--- src/rtl/udp_rx_chksum_input_ctrl_pkg.sv ---
// Shared types and constants for the UDP receive checksum input controller.
// Tracker stats, packet structures and the controller's own FSM encoding.
package tracker_pkg;
    typedef struct packed {
        logic [63:0] timestamp;
        logic [31:0] pkt_id;
    } tracker_stats_struct;
endpackage

package packet_struct_pkg;
    localparam int IP_ADDR_W               = 32;
    localparam int TOT_LEN_W               = 16;
    localparam int CHKSUM_PSEUDO_HDR_BYTES = 12;
    localparam int UDP_HDR_BYTES           = 8;
    localparam logic [7:0] IP_PROTO_UDP    = 8'd17;

    typedef struct packed {
        logic [31:0] src_ip;
        logic [31:0] dst_ip;
        logic [7:0]  zeros;
        logic [7:0]  protocol;
        logic [15:0] length;
    } chksum_pseudo_hdr;
endpackage

package udp_rx_chksum_input_ctrl_pkg;
    localparam int MAC_INTERFACE_W = 256;
    localparam int MAC_PADBYTES_W  = $clog2(MAC_INTERFACE_W / 8);

    typedef enum logic [1:0] {
        ST_IDLE  = 2'd0,
        ST_FIRST = 2'd1,
        ST_BODY  = 2'd2,
        ST_FLUSH = 2'd3
    } state_t;
endpackage

--- src/rtl/udp_rx_chksum_input_ctrl_if.sv ---
// Header, payload and checksum-request streams of the UDP RX checksum input stage.
// slave = the controller, master = whatever drives headers/data and sinks requests.
interface udp_rx_chksum_input_ctrl_if #(
    parameter int DATA_WIDTH = 256,
    parameter int KEEP_WIDTH = DATA_WIDTH / 8,
    parameter int PAD_W      = $clog2(DATA_WIDTH / 8)
);
    import tracker_pkg::*;
    import packet_struct_pkg::*;

    logic                    src_udp_rx_hdr_val;
    logic [IP_ADDR_W-1:0]    src_udp_rx_src_ip;
    logic [IP_ADDR_W-1:0]    src_udp_rx_dst_ip;
    logic [TOT_LEN_W-1:0]    src_udp_rx_udp_len;
    tracker_stats_struct     src_udp_rx_timestamp;
    logic                    udp_rx_src_hdr_rdy;

    logic                    src_udp_rx_data_val;
    logic [DATA_WIDTH-1:0]   src_udp_rx_data;
    logic                    src_udp_rx_last;
    logic [PAD_W-1:0]        src_udp_rx_padbytes;
    logic                    udp_rx_src_data_rdy;

    logic                    req_tval;
    logic [DATA_WIDTH-1:0]   req_tdata;
    logic [KEEP_WIDTH-1:0]   req_tkeep;
    logic                    req_tlast;
    tracker_stats_struct     req_tuser;
    logic                    req_trdy;

    modport master (
        output src_udp_rx_hdr_val, src_udp_rx_src_ip, src_udp_rx_dst_ip,
               src_udp_rx_udp_len, src_udp_rx_timestamp,
               src_udp_rx_data_val, src_udp_rx_data, src_udp_rx_last,
               src_udp_rx_padbytes, req_trdy,
        input  udp_rx_src_hdr_rdy, udp_rx_src_data_rdy,
               req_tval, req_tdata, req_tkeep, req_tlast, req_tuser
    );

    modport slave (
        input  src_udp_rx_hdr_val, src_udp_rx_src_ip, src_udp_rx_dst_ip,
               src_udp_rx_udp_len, src_udp_rx_timestamp,
               src_udp_rx_data_val, src_udp_rx_data, src_udp_rx_last,
               src_udp_rx_padbytes, req_trdy,
        output udp_rx_src_hdr_rdy, udp_rx_src_data_rdy,
               req_tval, req_tdata, req_tkeep, req_tlast, req_tuser
    );
endinterface

--- src/rtl/udp_rx_chksum_input_ctrl.sv ---
// Prepends the 12-byte UDP pseudo header to the UDP header+payload stream,
// realigning every line by 12 bytes for the downstream checksum engine.
module udp_rx_chksum_input_ctrl
    import tracker_pkg::*;
    import packet_struct_pkg::*;
    import udp_rx_chksum_input_ctrl_pkg::*;
#(
    parameter int DATA_WIDTH = 256,
    parameter int KEEP_WIDTH = DATA_WIDTH / 8
) (
    input logic                      clk,
    input logic                      rst,
    udp_rx_chksum_input_ctrl_if.slave io_bus
);
    localparam int LINE_BYTES = DATA_WIDTH / 8;
    localparam int HOLD_BYTES = CHKSUM_PSEUDO_HDR_BYTES;
    localparam int USE_BYTES  = LINE_BYTES - HOLD_BYTES;
    localparam int HOLD_W     = HOLD_BYTES * 8;
    localparam int USE_W      = USE_BYTES * 8;
    localparam int PAD_W      = $clog2(KEEP_WIDTH);
    localparam int CNT_W      = PAD_W + 1;

    function automatic logic [KEEP_WIDTH-1:0] keep_mask(input logic [CNT_W-1:0] n);
        logic [KEEP_WIDTH-1:0] m;
        for (int i = 0; i < KEEP_WIDTH; i++) begin
            m[KEEP_WIDTH-1-i] = (i < int'(n));
        end
        return m;
    endfunction

    state_t                r_state;
    state_t                w_next;
    logic [IP_ADDR_W-1:0]  r_src_ip;
    logic [IP_ADDR_W-1:0]  r_dst_ip;
    logic [TOT_LEN_W-1:0]  r_udp_len;
    tracker_stats_struct   r_tuser;
    logic [HOLD_W-1:0]     r_hold;
    logic [CNT_W-1:0]      r_flush_n;

    logic                  w_hdr_acc;
    logic                  w_dat_acc;
    logic [CNT_W-1:0]      w_rem;
    logic                  w_short;
    logic [USE_W-1:0]      w_data_hi;
    chksum_pseudo_hdr      w_pseudo;

    assign w_rem     = CNT_W'(LINE_BYTES) - CNT_W'(io_bus.src_udp_rx_padbytes);
    assign w_short   = (w_rem <= CNT_W'(USE_BYTES));
    assign w_data_hi = io_bus.src_udp_rx_data[DATA_WIDTH-1 -: USE_W];

    always_comb begin
        w_pseudo          = '0;
        w_pseudo.src_ip   = r_src_ip;
        w_pseudo.dst_ip   = r_dst_ip;
        w_pseudo.protocol = IP_PROTO_UDP;
        w_pseudo.length   = r_udp_len[15:0];
    end

    assign io_bus.req_tuser = r_tuser;

    always_ff @(posedge clk) begin
        if (rst) begin
            r_state <= ST_IDLE;
        end else begin
            r_state <= w_next;
        end
    end

    always_comb begin
        w_next                     = r_state;
        w_hdr_acc                  = 1'b0;
        w_dat_acc                  = 1'b0;
        io_bus.udp_rx_src_hdr_rdy  = 1'b0;
        io_bus.udp_rx_src_data_rdy = 1'b0;
        io_bus.req_tval            = 1'b0;
        io_bus.req_tdata           = {w_pseudo, w_data_hi};
        io_bus.req_tkeep           = '1;
        io_bus.req_tlast           = 1'b0;
        case (r_state)
            ST_IDLE: begin
                io_bus.udp_rx_src_hdr_rdy = 1'b1;
                if (io_bus.src_udp_rx_hdr_val) begin
                    w_hdr_acc = 1'b1;
                    w_next    = ST_FIRST;
                end
            end
            ST_FIRST, ST_BODY: begin
                io_bus.req_tval            = io_bus.src_udp_rx_data_val;
                io_bus.udp_rx_src_data_rdy = io_bus.req_trdy;
                if (r_state == ST_BODY) begin
                    io_bus.req_tdata = {r_hold, w_data_hi};
                end
                // A short last beat fits after the 12 carried bytes; a long one spills into FLUSH.
                if (io_bus.src_udp_rx_last && w_short) begin
                    io_bus.req_tlast = 1'b1;
                    io_bus.req_tkeep = keep_mask(CNT_W'(HOLD_BYTES) + w_rem);
                end
                if (io_bus.src_udp_rx_data_val && io_bus.req_trdy) begin
                    w_dat_acc = 1'b1;
                    if (!io_bus.src_udp_rx_last) begin
                        w_next = ST_BODY;
                    end else if (w_short) begin
                        w_next = ST_IDLE;
                    end else begin
                        w_next = ST_FLUSH;
                    end
                end
            end
            ST_FLUSH: begin
                io_bus.req_tval  = 1'b1;
                io_bus.req_tdata = {r_hold, {USE_W{1'b0}}};
                io_bus.req_tlast = 1'b1;
                io_bus.req_tkeep = keep_mask(r_flush_n);
                if (io_bus.req_trdy) begin
                    w_next = ST_IDLE;
                end
            end
            default: w_next = ST_IDLE;
        endcase
    end

    always_ff @(posedge clk) begin
        if (rst) begin
            r_src_ip  <= '0;
            r_dst_ip  <= '0;
            r_udp_len <= '0;
            r_tuser   <= '0;
            r_hold    <= '0;
            r_flush_n <= '0;
        end else begin
            if (w_hdr_acc) begin
                r_src_ip  <= io_bus.src_udp_rx_src_ip;
                r_dst_ip  <= io_bus.src_udp_rx_dst_ip;
                r_udp_len <= io_bus.src_udp_rx_udp_len;
                r_tuser   <= io_bus.src_udp_rx_timestamp;
            end
            if (w_dat_acc) begin
                r_hold <= io_bus.src_udp_rx_data[HOLD_W-1:0];
                if (io_bus.src_udp_rx_last) begin
                    r_flush_n <= w_rem - CNT_W'(USE_BYTES);
                end
            end
        end
    end
endmodule

--- src/flat_wrapper.sv ---
// flat-port wrapper written by rule: the top's interface ports become plain ports
module udp_rx_chksum_input_ctrl_flat import tracker_pkg::*; import packet_struct_pkg::*; import udp_rx_chksum_input_ctrl_pkg::*;
#(
    parameter int DATA_WIDTH = 256,
    parameter int KEEP_WIDTH = DATA_WIDTH / 8
)
  (clk, rst, io_bus_src_udp_rx_hdr_val, io_bus_src_udp_rx_src_ip, io_bus_src_udp_rx_dst_ip, io_bus_src_udp_rx_udp_len, io_bus_src_udp_rx_timestamp, io_bus_src_udp_rx_data_val, io_bus_src_udp_rx_data, io_bus_src_udp_rx_last, io_bus_src_udp_rx_padbytes, io_bus_req_trdy, io_bus_udp_rx_src_hdr_rdy, io_bus_udp_rx_src_data_rdy, io_bus_req_tval, io_bus_req_tdata, io_bus_req_tkeep, io_bus_req_tlast, io_bus_req_tuser);
  udp_rx_chksum_input_ctrl_if #(.DATA_WIDTH(DATA_WIDTH), .KEEP_WIDTH(KEEP_WIDTH)) io_bus_i ();
  input logic clk;
  input logic rst;
  input wire logic [$bits(io_bus_i.src_udp_rx_hdr_val)-1:0] io_bus_src_udp_rx_hdr_val;
  input wire logic [$bits(io_bus_i.src_udp_rx_src_ip)-1:0] io_bus_src_udp_rx_src_ip;
  input wire logic [$bits(io_bus_i.src_udp_rx_dst_ip)-1:0] io_bus_src_udp_rx_dst_ip;
  input wire logic [$bits(io_bus_i.src_udp_rx_udp_len)-1:0] io_bus_src_udp_rx_udp_len;
  input wire logic [$bits(io_bus_i.src_udp_rx_timestamp)-1:0] io_bus_src_udp_rx_timestamp;
  input wire logic [$bits(io_bus_i.src_udp_rx_data_val)-1:0] io_bus_src_udp_rx_data_val;
  input wire logic [$bits(io_bus_i.src_udp_rx_data)-1:0] io_bus_src_udp_rx_data;
  input wire logic [$bits(io_bus_i.src_udp_rx_last)-1:0] io_bus_src_udp_rx_last;
  input wire logic [$bits(io_bus_i.src_udp_rx_padbytes)-1:0] io_bus_src_udp_rx_padbytes;
  input wire logic [$bits(io_bus_i.req_trdy)-1:0] io_bus_req_trdy;
  output wire logic [$bits(io_bus_i.udp_rx_src_hdr_rdy)-1:0] io_bus_udp_rx_src_hdr_rdy;
  output wire logic [$bits(io_bus_i.udp_rx_src_data_rdy)-1:0] io_bus_udp_rx_src_data_rdy;
  output wire logic [$bits(io_bus_i.req_tval)-1:0] io_bus_req_tval;
  output wire logic [$bits(io_bus_i.req_tdata)-1:0] io_bus_req_tdata;
  output wire logic [$bits(io_bus_i.req_tkeep)-1:0] io_bus_req_tkeep;
  output wire logic [$bits(io_bus_i.req_tlast)-1:0] io_bus_req_tlast;
  output wire logic [$bits(io_bus_i.req_tuser)-1:0] io_bus_req_tuser;
  assign io_bus_i.src_udp_rx_hdr_val = io_bus_src_udp_rx_hdr_val;
  assign io_bus_i.src_udp_rx_src_ip = io_bus_src_udp_rx_src_ip;
  assign io_bus_i.src_udp_rx_dst_ip = io_bus_src_udp_rx_dst_ip;
  assign io_bus_i.src_udp_rx_udp_len = io_bus_src_udp_rx_udp_len;
  assign io_bus_i.src_udp_rx_timestamp = io_bus_src_udp_rx_timestamp;
  assign io_bus_i.src_udp_rx_data_val = io_bus_src_udp_rx_data_val;
  assign io_bus_i.src_udp_rx_data = io_bus_src_udp_rx_data;
  assign io_bus_i.src_udp_rx_last = io_bus_src_udp_rx_last;
  assign io_bus_i.src_udp_rx_padbytes = io_bus_src_udp_rx_padbytes;
  assign io_bus_i.req_trdy = io_bus_req_trdy;
  assign io_bus_udp_rx_src_hdr_rdy = io_bus_i.udp_rx_src_hdr_rdy;
  assign io_bus_udp_rx_src_data_rdy = io_bus_i.udp_rx_src_data_rdy;
  assign io_bus_req_tval = io_bus_i.req_tval;
  assign io_bus_req_tdata = io_bus_i.req_tdata;
  assign io_bus_req_tkeep = io_bus_i.req_tkeep;
  assign io_bus_req_tlast = io_bus_i.req_tlast;
  assign io_bus_req_tuser = io_bus_i.req_tuser;
  udp_rx_chksum_input_ctrl #(.DATA_WIDTH(DATA_WIDTH), .KEEP_WIDTH(KEEP_WIDTH)) u_core (.clk(clk), .rst(rst), .io_bus(io_bus_i));
endmodule
--- config.mk ---
export PLATFORM = ihp-sg13g2
export DESIGN_NAME = udp_rx_chksum_input_ctrl_flat
export DESIGN_NICKNAME = d
export VERILOG_FILES = /design/src/rtl/udp_rx_chksum_input_ctrl_pkg.sv /design/src/rtl/udp_rx_chksum_input_ctrl_if.sv /design/src/rtl/udp_rx_chksum_input_ctrl.sv /design/src/flat_wrapper.sv
export SDC_FILE = /design/constraint.sdc
export NUM_CORES = 1
export LEC_CHECK = 0
export ABC_AREA = 0
export BUFFER_PORTS_ARGS = -buffer_cell sg13g2_buf_2
export CAP_MARGIN = 0
export CORE_MARGIN = 17
export CORE_UTILIZATION = 46
export CTS_CLUSTER_SIZE = 7
export DETAILED_ROUTE_END_ITERATION = 8
export PLACE_DENSITY = 0.79
export SETUP_SLACK_MARGIN = 0.02
export SYNTH_ARGS = -nofsm -noshare
export SYNTH_HDL_FRONTEND = slang
export SYNTH_SLANG_ARGS = --single-unit
--- constraint.sdc ---
create_clock -name clk -period 1.7 [get_ports clk]
set_input_delay 0.34 -clock clk [delete_from_list [all_inputs] [get_ports clk]]
set_output_delay 0.34 -clock clk [all_outputs]
set_load 0.01 [all_outputs]
[Word-level counts from Yosys, hierarchy flattened]
Cells that the tools add are included.
Widths: inputs -> output; s select.
Storage, ports and cells
  input bits: 443
  logic and storage cells: 107
  output and inout port bits: 388
  register bits after elaboration: 280
Cells by class
  $lt $le $gt $ge: 65
  reduce and logical (&&, ||, !) cells: 6
  equality and inequality tests: 6
  add/sub/neg operators: 3
  muxes and demuxes: 19
Operator list (count)
  $pmux 256 s2: 1
  $mux 256: 1
  $lt 5x6->1 const A: 32
  $lt 4x6->1 const A: 16
  $pmux 32 s2: 1
  $lt 3x6->1 const A: 8
  $mux 32: 1
  $lt 1x6->1 const A: 4
  $lt 2x6->1 const A: 4
  $mux 2: 5
  $mux 1: 7
  $add 4x6->6 const A: 1
  $le 6x5->1 const B: 1
  $pmux 2 s3: 1
  $sub 6x5->6 const A: 1
  $sub 6x5->6 const B: 1
  $eq 2x2->1 const B: 2
  $ne 2x2->1 const B: 2
  $pmux 1 s2: 2
  $reduce_and 3->1: 1
  $eq 2x1->1 const B: 1
  $logic_and 1x1->1: 2
  $logic_not 2->1: 1
  $ne 2x1->1 const B: 1
  2 further kinds: 2

[Longest topological paths before layout]
Gate-level depths: netlist (run 1).
  word-level depth: 6
  gate-level depth with buffers: 9
  gate-level depth less buffers: 4

[Worst setup path before layout (run 1)]
No wires, ideal clock.
  kind: input to output
  start: input io_bus_src_udp_rx_padbytes[0]
  end: output io_bus_req_tkeep[0]
  data required time: 1360 ps
  arrival: 938 ps
  stages on the path: 6
  path buffers: 2
  setup slack: 422 ps
  path through: buf_2 -> o21ai_1 -> or2_1 -> buf_2 -> a221oi_1 -> nor2_1
On the way
  word-level cells in the longest chain between the ends: 5
  elaborated cells between the ends (all ways): 7
  those cells by class: add/sub: 2; order compare: 2; mux: 2; reduce/logical: 1
RTL lines
  start, declared: line flat_wrapper.sv:19  | input wire logic [$bits(io_bus_i.src_udp_rx_padbytes)-1:0] io_bus_src_udp_rx_padbytes;
  $sub 6x5->6 *: line udp_rx_chksum_input_ctrl.sv:47  | assign w_rem = CNT_W'(LINE_BYTES) - CNT_W'(io_bus.src_udp_rx_padbytes);
  $add 4x6->6 or $le 6x5->1 (tied branches): line udp_rx_chksum_input_ctrl.sv:96, udp_rx_chksum_input_ctrl.sv:48
  $lt 5x6->1 or $logic_and 1x1->1 (tied branches): line udp_rx_chksum_input_ctrl.sv:26, udp_rx_chksum_input_ctrl.sv:94
  $mux 32 *: line udp_rx_chksum_input_ctrl.sv:94  | if (io_bus.src_udp_rx_last && w_short) begin
  $pmux 32 s2 *: line udp_rx_chksum_input_ctrl.sv:79  | case (r_state)
  end, declared: line flat_wrapper.sv:25  | output wire logic [$bits(io_bus_i.req_tkeep)-1:0] io_bus_req_tkeep;
Mark *: on every way between the ends. The rest lies on a longest branch, timed or not.

[Worst setup path in the final report (run 1)]
  start: register u_core.r_flush_n[5]
  end: output io_bus_req_tkeep[25]
On the way
  word-level cells in the longest chain between the ends: 2
RTL lines
  start, declared: line udp_rx_chksum_input_ctrl.sv:38  | logic [CNT_W-1:0] r_flush_n;
  start signal, assigned: line udp_rx_chksum_input_ctrl.sv:140  | r_flush_n <= w_rem - CNT_W'(USE_BYTES);
  $lt 3x6->1: line udp_rx_chksum_input_ctrl.sv:26  | m[KEEP_WIDTH-1-i] = (i < int'(n));
  $pmux 32 s2: line udp_rx_chksum_input_ctrl.sv:79
Every way passes these cells.

==> results of run 1 <==
-- per-stage QoR --
step	area [sq um]	power (uW)
after floorplan	30000	10700
after global placement	37100	11700
after detailed placement	37200	11800
after CTS	39200	17500
after global routing	39400	18000
final	39400	17500
-- report_power, final --
part           internal, uW  switching, uW
Combinational          1000           1260
Sequential             9360            136
Clock                  3790           1970
Total                 14200           3360
-- area by class of cell --
type	instances	area [sq um]	share of cell area, %
antenna	1	5.44	0.0138
clock buffer	49	2030	5.15
inverter	10	54.4	0.138
multi-input combinational	1229	11900	30.2
sequential	280	13700	34.8
tie	280	2030	5.16
timing repair buffer	1064	9660	24.5
-- worst max-delay path, cell delays in order (launching register included) --
cell	delay [ns]
dfrbpq_1	0.25
nor2_1	0.21
nand3_1	0.17
buf_2	0.13
a21o_1	0.12
buf_2	0.09
-- cells by family (layout without fill, tap and decap cells) --
group | count (synthesis) | after routing | share of synthesized area (%)
buffers and inverters | 157 | 1123 | 8.48
muxes | 81 | 81 | 5.26
DFF | 280 | 280 | 49.1
xor gates and xnor gates | 3 | 3 | 0.156
other | 1 | 281 | 0.0260
AOI/OAI and AO/OA | 324 | 324 | 12.6
and+or+nand+nor | 821 | 821 | 24.4
-- cell usage in the layout, fill, tap and decap left out, types with 2 or more instances in the layout --
| cell type | n |
|---|---|
| a21o_1 | 5 |
| a21oi_1 | 186 |
| a21oi_2 | 101 |
| a221oi_1 | 3 |
| a22oi_1 | 3 |
| and2_1 | 181 |
| and2_2 | 2 |
| and3_1 | 5 |
| buf_1 | 170 |
| buf_16 | 40 |
| buf_2 | 864 |
| buf_4 | 13 |
| buf_8 | 26 |
| dfrbpq_1 | 278 |
| dfrbpq_2 | 2 |
| inv_1 | 10 |
| mux2_1 | 81 |
| nand2_1 | 460 |
| nand2_2 | 107 |
| nand2b_1 | 12 |
| nand3_1 | 14 |
| nand4_1 | 2 |
| nor2_1 | 16 |
| nor2_2 | 5 |
| nor2b_2 | 2 |
| nor3_1 | 7 |
| o21ai_1 | 26 |
| or2_1 | 2 |
| tiehi | 280 |
| xnor2_1 | 2 |
-- path summary, 6_finish.rpt --
kind | end | cells after the start | slack, ns
setup / recovery | io_bus_req_tkeep[25] | 5 | 0.09
hold / removal | u_core.io_bus.req_tuser[90] | 3 | 0.20
setup reg to reg | u_core.io_bus.req_tuser[63] | 8 | 0.14
hold reg to reg | u_core.r_src_ip[21] | 2 | 0.30
-- layer usage --
metal	vias to the layer above	track usage, %	routed length, microns	part of all wire [%]
Metal1	7852	-	-	-
Metal2	7473	35.1	45900	46
Metal3	677	26.2	46100	46
Metal4	44	0.799	5060	5.1
Metal5	-	1.21	2080	2.1
-- state kept, by name (all words and copies together) (netlist names) --
name                     count
u_core.r_flush_n             6
u_core.r_state               2
u_core.r_udp_len            16
u_core.r_hold               96
u_core.r_src_ip             32
u_core.io_bus.req_tuser     96
u_core.r_dst_ip             32
-- repair_timing --
item / CTS / global route
endpoints found under the setup margin: 217 / 156
setup buffers: 3 / 1
resized for setup: 11 / 30
hold buffers: 0 / 0
pin swaps: 2 / 3
==> impl_metrics.yaml, run 1 <==
logic_synthesis:
  syn_area_per_cell_sq_um: 16.8
  yosys_warnings: 1
  yosysMostFrequentCell: "nand2_1"
  synth.largest_area_cell: "dfrbpq_1"
  synth_seq_cells: 280
  syn_area_sq_mm: 0.0279
  synth_common_cells: "nand2_1 (461), dfrbpq_1 (280), a21oi_1 (186), and2_1 (183), nand2_2 (106)"
  ys_seq_area_share_pct: 49.1
  synthTopCellsByArea: "dfrbpq_1 (49%), nand2_1 (12%), a21oi_1 (6.0%)"
  ys_types: 34
  postSynthCellCount: 1667
  dominantRegCellSynth: "dfrbpq_1"
  synth_top_area_share_pct: 49.1
job:
  max_cap_viol_count: 0
finish:
  fin_util_pct: 66.3
  fin_nets: 3357
  drive_gt1_share_pct: 40.0
  synthToLayoutAreaGrowth_pct: 40.9
  fillers: 2955
  stdcell_count: 2913
grt:
  grt_pass1_wl_microns: 135000
  antenna_found_initial: 0
  globalRouteOverflowTotal: 0
  grt_util_all_layers_pct: 15.6
  grt_max_degree: 10
  grt_pass1_vias: 16300
worst_setup_path:
  startpoint: "u_core.r_flush_n[5]"
  r2r-start: "u_core.r_state[1]"
  required_ns: 1.36
  start_kind: "register"
  cp.arrival_ns: 1.27
  crit_fanout: 8
  worstSetupPathType: "reg -> out"
  end_kind: "output pin"
sta:
  setup_viol: 0
  setup_tns_ns: 0
  fin_worst_skew_ns: 0.00980
  drv_fanout: 0
  max_freq_mhz: 623
  worst_pin_slew_ns: 0.270
  final-hold-violation-count: 0
  grt_setup_unrepaired: "true"
  slew_viol_final: 0
  finalCriticalPeriod_ns: 1.61
  hold_slack_ns: 0.202
  worst_slack_ns: 0.0948
  period_share_pct: 94.4
  relSlewSlack_pct: 89.2
detailed_routing:
  via_count: 16000
  ant_nets: 0
  routedWlPerCell_microns: 34.0
  dr.pass1.iters: 4
  drt-initial-drc-count: 1269
  drc: 0
  routed_wl_microns: 99200
  vias_per_cell: 5.51
status:
  status: "complete, no violations"
cts:
  cts.path.max_buffers: 3
  path_clk_slew_ns: 0.02
  cts_sinks: 280
  cts-root-buf: "buf_8"
  insertion_delay_ns: 0.30
  htreeDepth: 3
  cts_made_buffers: 49
  cts_tree: "built"
floorplan:
  start_util_pct: 47.0
  die_h_microns: 280
  core_sq_mm: 0.0595
  dieArea_sq_mm: 0.0787
  num_rows: 64
  die_x_microns: 280
  taps: 0
  pin_count: 831
placed_design:
  dp_slack_ns: 0.175
  hpwl_microns: 86200
  gp_congestion: 0.880
  portBuffers: 830
  place_inst: 2858
power_and_ir_drop:
  ir_drop_mv: 15.2
  p_per_area_mw_per_mm2: 445
  leakagePower_uw: 1.54
min_path:
  min_path_type: "in -> reg"
  hp-start: "io_bus_src_udp_rx_timestamp[90]"
(Power assumes the default switching activity.)
==> inputs of run 2 (changes only) <==
- BUFFER_PORTS_ARGS: -buffer_cell sg13g2_buf_2 -> -buffer_cell sg13g2_buf_4
==> run 2 against run 1 <==
Clock skew is 0.0046 ns higher. Register-to-register slack hardly changed. Clock power is 1% higher. Count of clock-buffer cells in the layout stayed put. First-iteration DRC count is 12% lower. Critical path type unchanged.
==> impl_metrics.yaml, run 2 (synthesis results as in run 1) <==
grt:
  antenna_found_initial: 0
  grt_util_all_layers_pct: 16.6
  globalRouteOverflowTotal: 0
  grt_pass1_wl_microns: 142000
  grt_pass1_vias: 16600
  grt_max_degree: 9
floorplan:
  core_sq_mm: 0.0595
  dieArea_sq_mm: 0.0787
  die_h_microns: 280
  pin_count: 831
  num_rows: 64
  die_x_microns: 280
  start_util_pct: 47.0
  taps: 0
placed_design:
  place_inst: 2849
  portBuffers: 830
  placed_area_sq_mm: 0.0416
  gp_congestion: 0.786
  hpwl_microns: 90600
worst_setup_path:
  end_kind: "output pin"
  crit_path_end: "io_bus_req_tkeep[5]"
  reg2regPathDepth: 9
  worstSetupPathType: "reg -> out"
  crit_fanout: 8
  startpoint: "u_core.r_state[1]"
  r2r_slack_ns: 0.14
  r2r-start: "u_core.r_state[1]"
  rr_endpoint: "u_core.r_hold[94]"
  cp.arrival_ns: 1.27
  start_kind: "register"
  required_ns: 1.36
sta:
  max_freq_mhz: 621
  setup_viol: 0
  hold_slack_ns: 0.185
  fin_worst_skew_ns: 0.0144
  final-hold-violation-count: 0
  worst_pin_slew_ns: 0.277
  relSlewSlack_pct: 88.9
  setup_tns_ns: 0
  slew_viol_final: 0
  finalCriticalPeriod_ns: 1.61
  grt_setup_unrepaired: "true"
  period_share_pct: 94.7
  drv_fanout: 0
finish:
  fillers: 2597
  drive_gt1_share_pct: 40.1
  layout_commonest_cell: "buf_4"
  multi_input_area_sq_mm: 0.0119
  synthToLayoutAreaGrowth_pct: 56.7
  stdcell_count: 2901
  final_area_sq_mm: 0.0438
  mostFrequentLayoutCells: "buf_4 (840), nand2_1 (460), tiehi (280)"
  n_antenna_cell: 0
  seq_area_sq_mm: 0.0137
  fin_nets: 3346
detailed_routing:
  dr.pass1.iters: 5
  routed_wl_microns: 104000
  drc: 0
  ant_nets: 0
  vias_per_cell: 5.49
  drt-initial-drc-count: 1115
  routedWlPerCell_microns: 35.9
  via_count: 15900
power_and_ir_drop:
  leakagePower_uw: 1.39
  fin_total_pwr_uw: 18100
  ir_drop_mv: 17.4
  p_per_area_mw_per_mm2: 412
cts:
  path_clk_slew_ns: 0.03
  insertion_delay_ns: 0.32
  cts_made_buffers: 49
  htreeDepth: 3
  cts_tree: "built"
  cts_hold_buffers: 0
  cts.path.max_buffers: 3
  cts_sinks: 280
  cts-root-buf: "buf_8"
min_path:
  min_path_type: "in -> reg"
job:
  max_cap_viol_count: 0
status:
  status: "complete, no violations"
[run 2: layout make-up]
class | count | share of cell area [%]
tie cells | 280 | 4.64
inverters | 10 | 0.124
clock buffers | 49 | 4.63
flip-flops and latches | 280 | 31.3
multi-input cells | 1229 | 27.1
repair buffers | 1053 | 32.2
[run 2: worst min path at each step]
| stage | from | end | slack [ns] | cells past startpoint |
|---|---|---|---|---|
| after detailed placement | u_core.r_src_ip[12] | u_core.r_src_ip[12] | 0.29 | 2 |
| final | io_bus_src_udp_rx_timestamp[55] | u_core.io_bus.req_tuser[55] | 0.19 | 3 |
| after global routing | io_bus_src_udp_rx_dst_ip[10] | u_core.r_dst_ip[10] | 0.15 | 3 |
| after floorplan | u_core.r_hold[16] | u_core.r_hold[16] | 0.28 | 2 |
| after CTS | io_bus_src_udp_rx_timestamp[71] | u_core.io_bus.req_tuser[71] | 0.16 | 3 |
| after global placement | u_core.r_dst_ip[2] | u_core.r_dst_ip[2] | 0.28 | 2 |
[run 2: worst max-delay path, cell delays in order (launching register included)]
cell	delay (ns)
dfrbpq_2	0.22
xor2_1	0.19
buf_1	0.16
buf_2	0.15
o21ai_1	0.07
nand3_1	0.07
buf_4	0.11
[run 2: through the flow]
step / setup WS, ns / util (%)
floorplan: 0.422 / -
global placement: 0.137 / 70.0
detailed placement: 0.111 / 70.0
CTS: 0.0211 / 73.5
global route: 0.0108 / 73.7
finish: 0.0902 / 73.7
[run 2: per-layer routing]
metal	GRT usage, %	up-vias	routed length (microns)
Metal5	1.02	-	1720
Metal4	0.963	47	4920
Metal3	27.7	557	48300
Metal2	37.6	7506	49200
Metal1	-	7813	-
[run 2: timing repair]
item | 4_1_cts | 5_1_grt
setup buffers | 3 | 0
pin swaps | 2 | 2
gates resized for setup | 14 | 19
gates cloned | 0 | 0
endpoints found under the setup margin | 174 | 141
[run 2: power breakdown]
group / total, uW / switching, uW / internal (uW)
logic: 2730 / 1290 / 1440
clock network: 5830 / 2040 / 3790
registers: 9500 / 141 / 9360
total: 18100 / 3460 / 14600
==> inputs of run 3 (changes only) <==
- PLACE_DENSITY: 0.79 -> 0.82
==> run 3 against run 2 <==
Count of clock-buffer cells in the layout is the same. Highest routed layer unchanged. Total power shrank 0.46%. Clock skew shrank 0.0053 ns. Die area is the same. First-iteration DRC count shrank 0.36%. Maximum frequency grew 1.6%. Combinational power is essentially flat. Sequential share of layout area grew 0.10 points.
==> impl_metrics.yaml, run 3 (synthesis results as in run 1) <==
worst_setup_path:
  end_kind: "output pin"
  start_kind: "register"
  worstSetupPathType: "reg -> out"
  required_ns: 1.36
  crit_fanout: 7
  cp.arrival_ns: 1.24
power_and_ir_drop:
  p_per_area_mw_per_mm2: 412
  leakagePower_uw: 1.40
  power.switching_uw: 3390
  power.internal_uw: 14600
  netSwitchingFraction_pct: 18.8
  ir_drop_mv: 22.5
  p_seq_share_pct: 52.8
  combPwrFrac_pct: 15.0
  power_frac_clock_pct: 32.2
finish:
  synthToLayoutAreaGrowth_pct: 56.2
  drive_gt1_share_pct: 39.9
  n_antenna_cell: 0
  fin_nets: 3343
  fin_util_pct: 73.4
  layout_commonest_cell: "buf_4"
  final_area_sq_mm: 0.0436
  stdcell_count: 2898
  mostFrequentLayoutCells: "buf_4 (840), nand2_1 (460), tiehi (280)"
cts:
  htreeDepth: 3
  insertion_delay_ns: 0.30
  cts_made_buffers: 49
  path_clk_slew_ns: 0.02
  cts_hold_buffers: 0
  cts_sinks: 280
  cts_tree: "built"
  cts-root-buf: "buf_8"
  cts.path.max_buffers: 3
floorplan:
  die_x_microns: 280
  num_rows: 64
  dieArea_sq_mm: 0.0787
  start_util_pct: 47.0
  pin_count: 831
  core_sq_mm: 0.0595
  die_h_microns: 280
  taps: 0
sta:
  period_share_pct: 93.2
  setup_viol: 0
  relSlewSlack_pct: 88.5
  drv_fanout: 0
  worst_pin_slew_ns: 0.290
  finalCriticalPeriod_ns: 1.58
  final-hold-violation-count: 0
  slew_viol_final: 0
  setup_tns_ns: 0
  max_freq_mhz: 631
  grt_setup_unrepaired: "false"
  worst_slack_ns: 0.116
  fin_worst_skew_ns: 0.00907
grt:
  globalRouteOverflowTotal: 0
  grt_util_all_layers_pct: 15.8
  grt_pass1_wl_microns: 136000
  grt_max_degree: 9
  grt_pass1_vias: 16000
  antenna_found_initial: 0
detailed_routing:
  via_count: 15800
  drt-initial-drc-count: 1111
  routed_wl_microns: 99700
  dr.pass1.iters: 5
  drc: 0
  vias_per_cell: 5.45
  routedWlPerCell_microns: 34.4
  ant_nets: 0
job:
  max_cap_viol_count: 0
placed_design:
  portBuffers: 830
  gp_congestion: 0.677
  dp_slack_ns: 0.0979
  hpwl_microns: 87100
  placed_area_sq_mm: 0.0415
  place_inst: 2848
min_path:
  min_path_type: "in -> reg"
status:
  status: "complete, no violations"
[run 3: cell types whose count changed in the layout (fill, tap and decap cells not counted), sizes merged]
cell | before | now
buf | 1102 | 1099
[run 3: final cells by class]
class                   count  area, sq um
tie cells                 280         2030
clock buffers              49         2030
repair buffers           1050        13900
fillers                  2608        15800
multi-input cells        1229        11900
inverters                  10         54.4
flip-flops and latches    280        13700
[run 3: power by group through the flow]
stage               registers (uW)  clock network, uW  logic [uW]
floorplan                     9540                  0        1210
global placement              9550                  0        2610
detailed placement            9560                  0        2650
CTS                           9490               5810        2670
global route                  9520               6060        2870
finish                        9500               5780        2700
[run 3: final timing paths]
kind                                               endpoint  slack (ns)                            start  cells after the start
worst min register to register             u_core.r_hold[2]        0.29                 u_core.r_hold[2]                      2
worst max register to register  u_core.io_bus.req_tuser[67]        0.23                u_core.r_state[0]                      7
worst max-delay path                   io_bus_req_tkeep[29]        0.12                u_core.r_state[1]                      7
worst min-delay path            u_core.io_bus.req_tuser[33]        0.20  io_bus_src_udp_rx_timestamp[33]                      3
[run 3: repair_timing]
action | in CTS | in global routing
pin swaps | 2 | 0
endpoints found under the setup margin | 183 | 123
setup buffers | 2 | 0
resized for setup | 16 | 9
[run 3: per-stage QoR]
| stage | power (uW) | hold WS, ns |
|---|---|---|
| final | 18000 | 0.199 |
| after global routing | 18400 | 0.158 |
| after CTS | 18000 | 0.164 |
| after detailed placement | 12200 | 0.291 |
| after global placement | 12200 | 0.285 |
| after floorplan | 10700 | 0.275 |
[run 3: worst max-delay path, stage by stage, from the launching register on]
cell      delay, ns
dfrbpq_2       0.22
buf_2          0.12
and2_1         0.14
nand3_1        0.10
buf_4          0.11
nor2_2         0.09
nand2b_1       0.08
buf_4          0.09
[run 3: routing by layer]
| layer | wire (microns) | track usage [%] | up-vias |
|---|---|---|---|
| Metal1 | - | - | 7821 |
| Metal2 | 49100 | 37.3 | 7436 |
| Metal3 | 45700 | 25.9 | 529 |
| Metal4 | 4810 | 1.14 | 14 |
| Metal5 | 156 | 0.0663 | - |
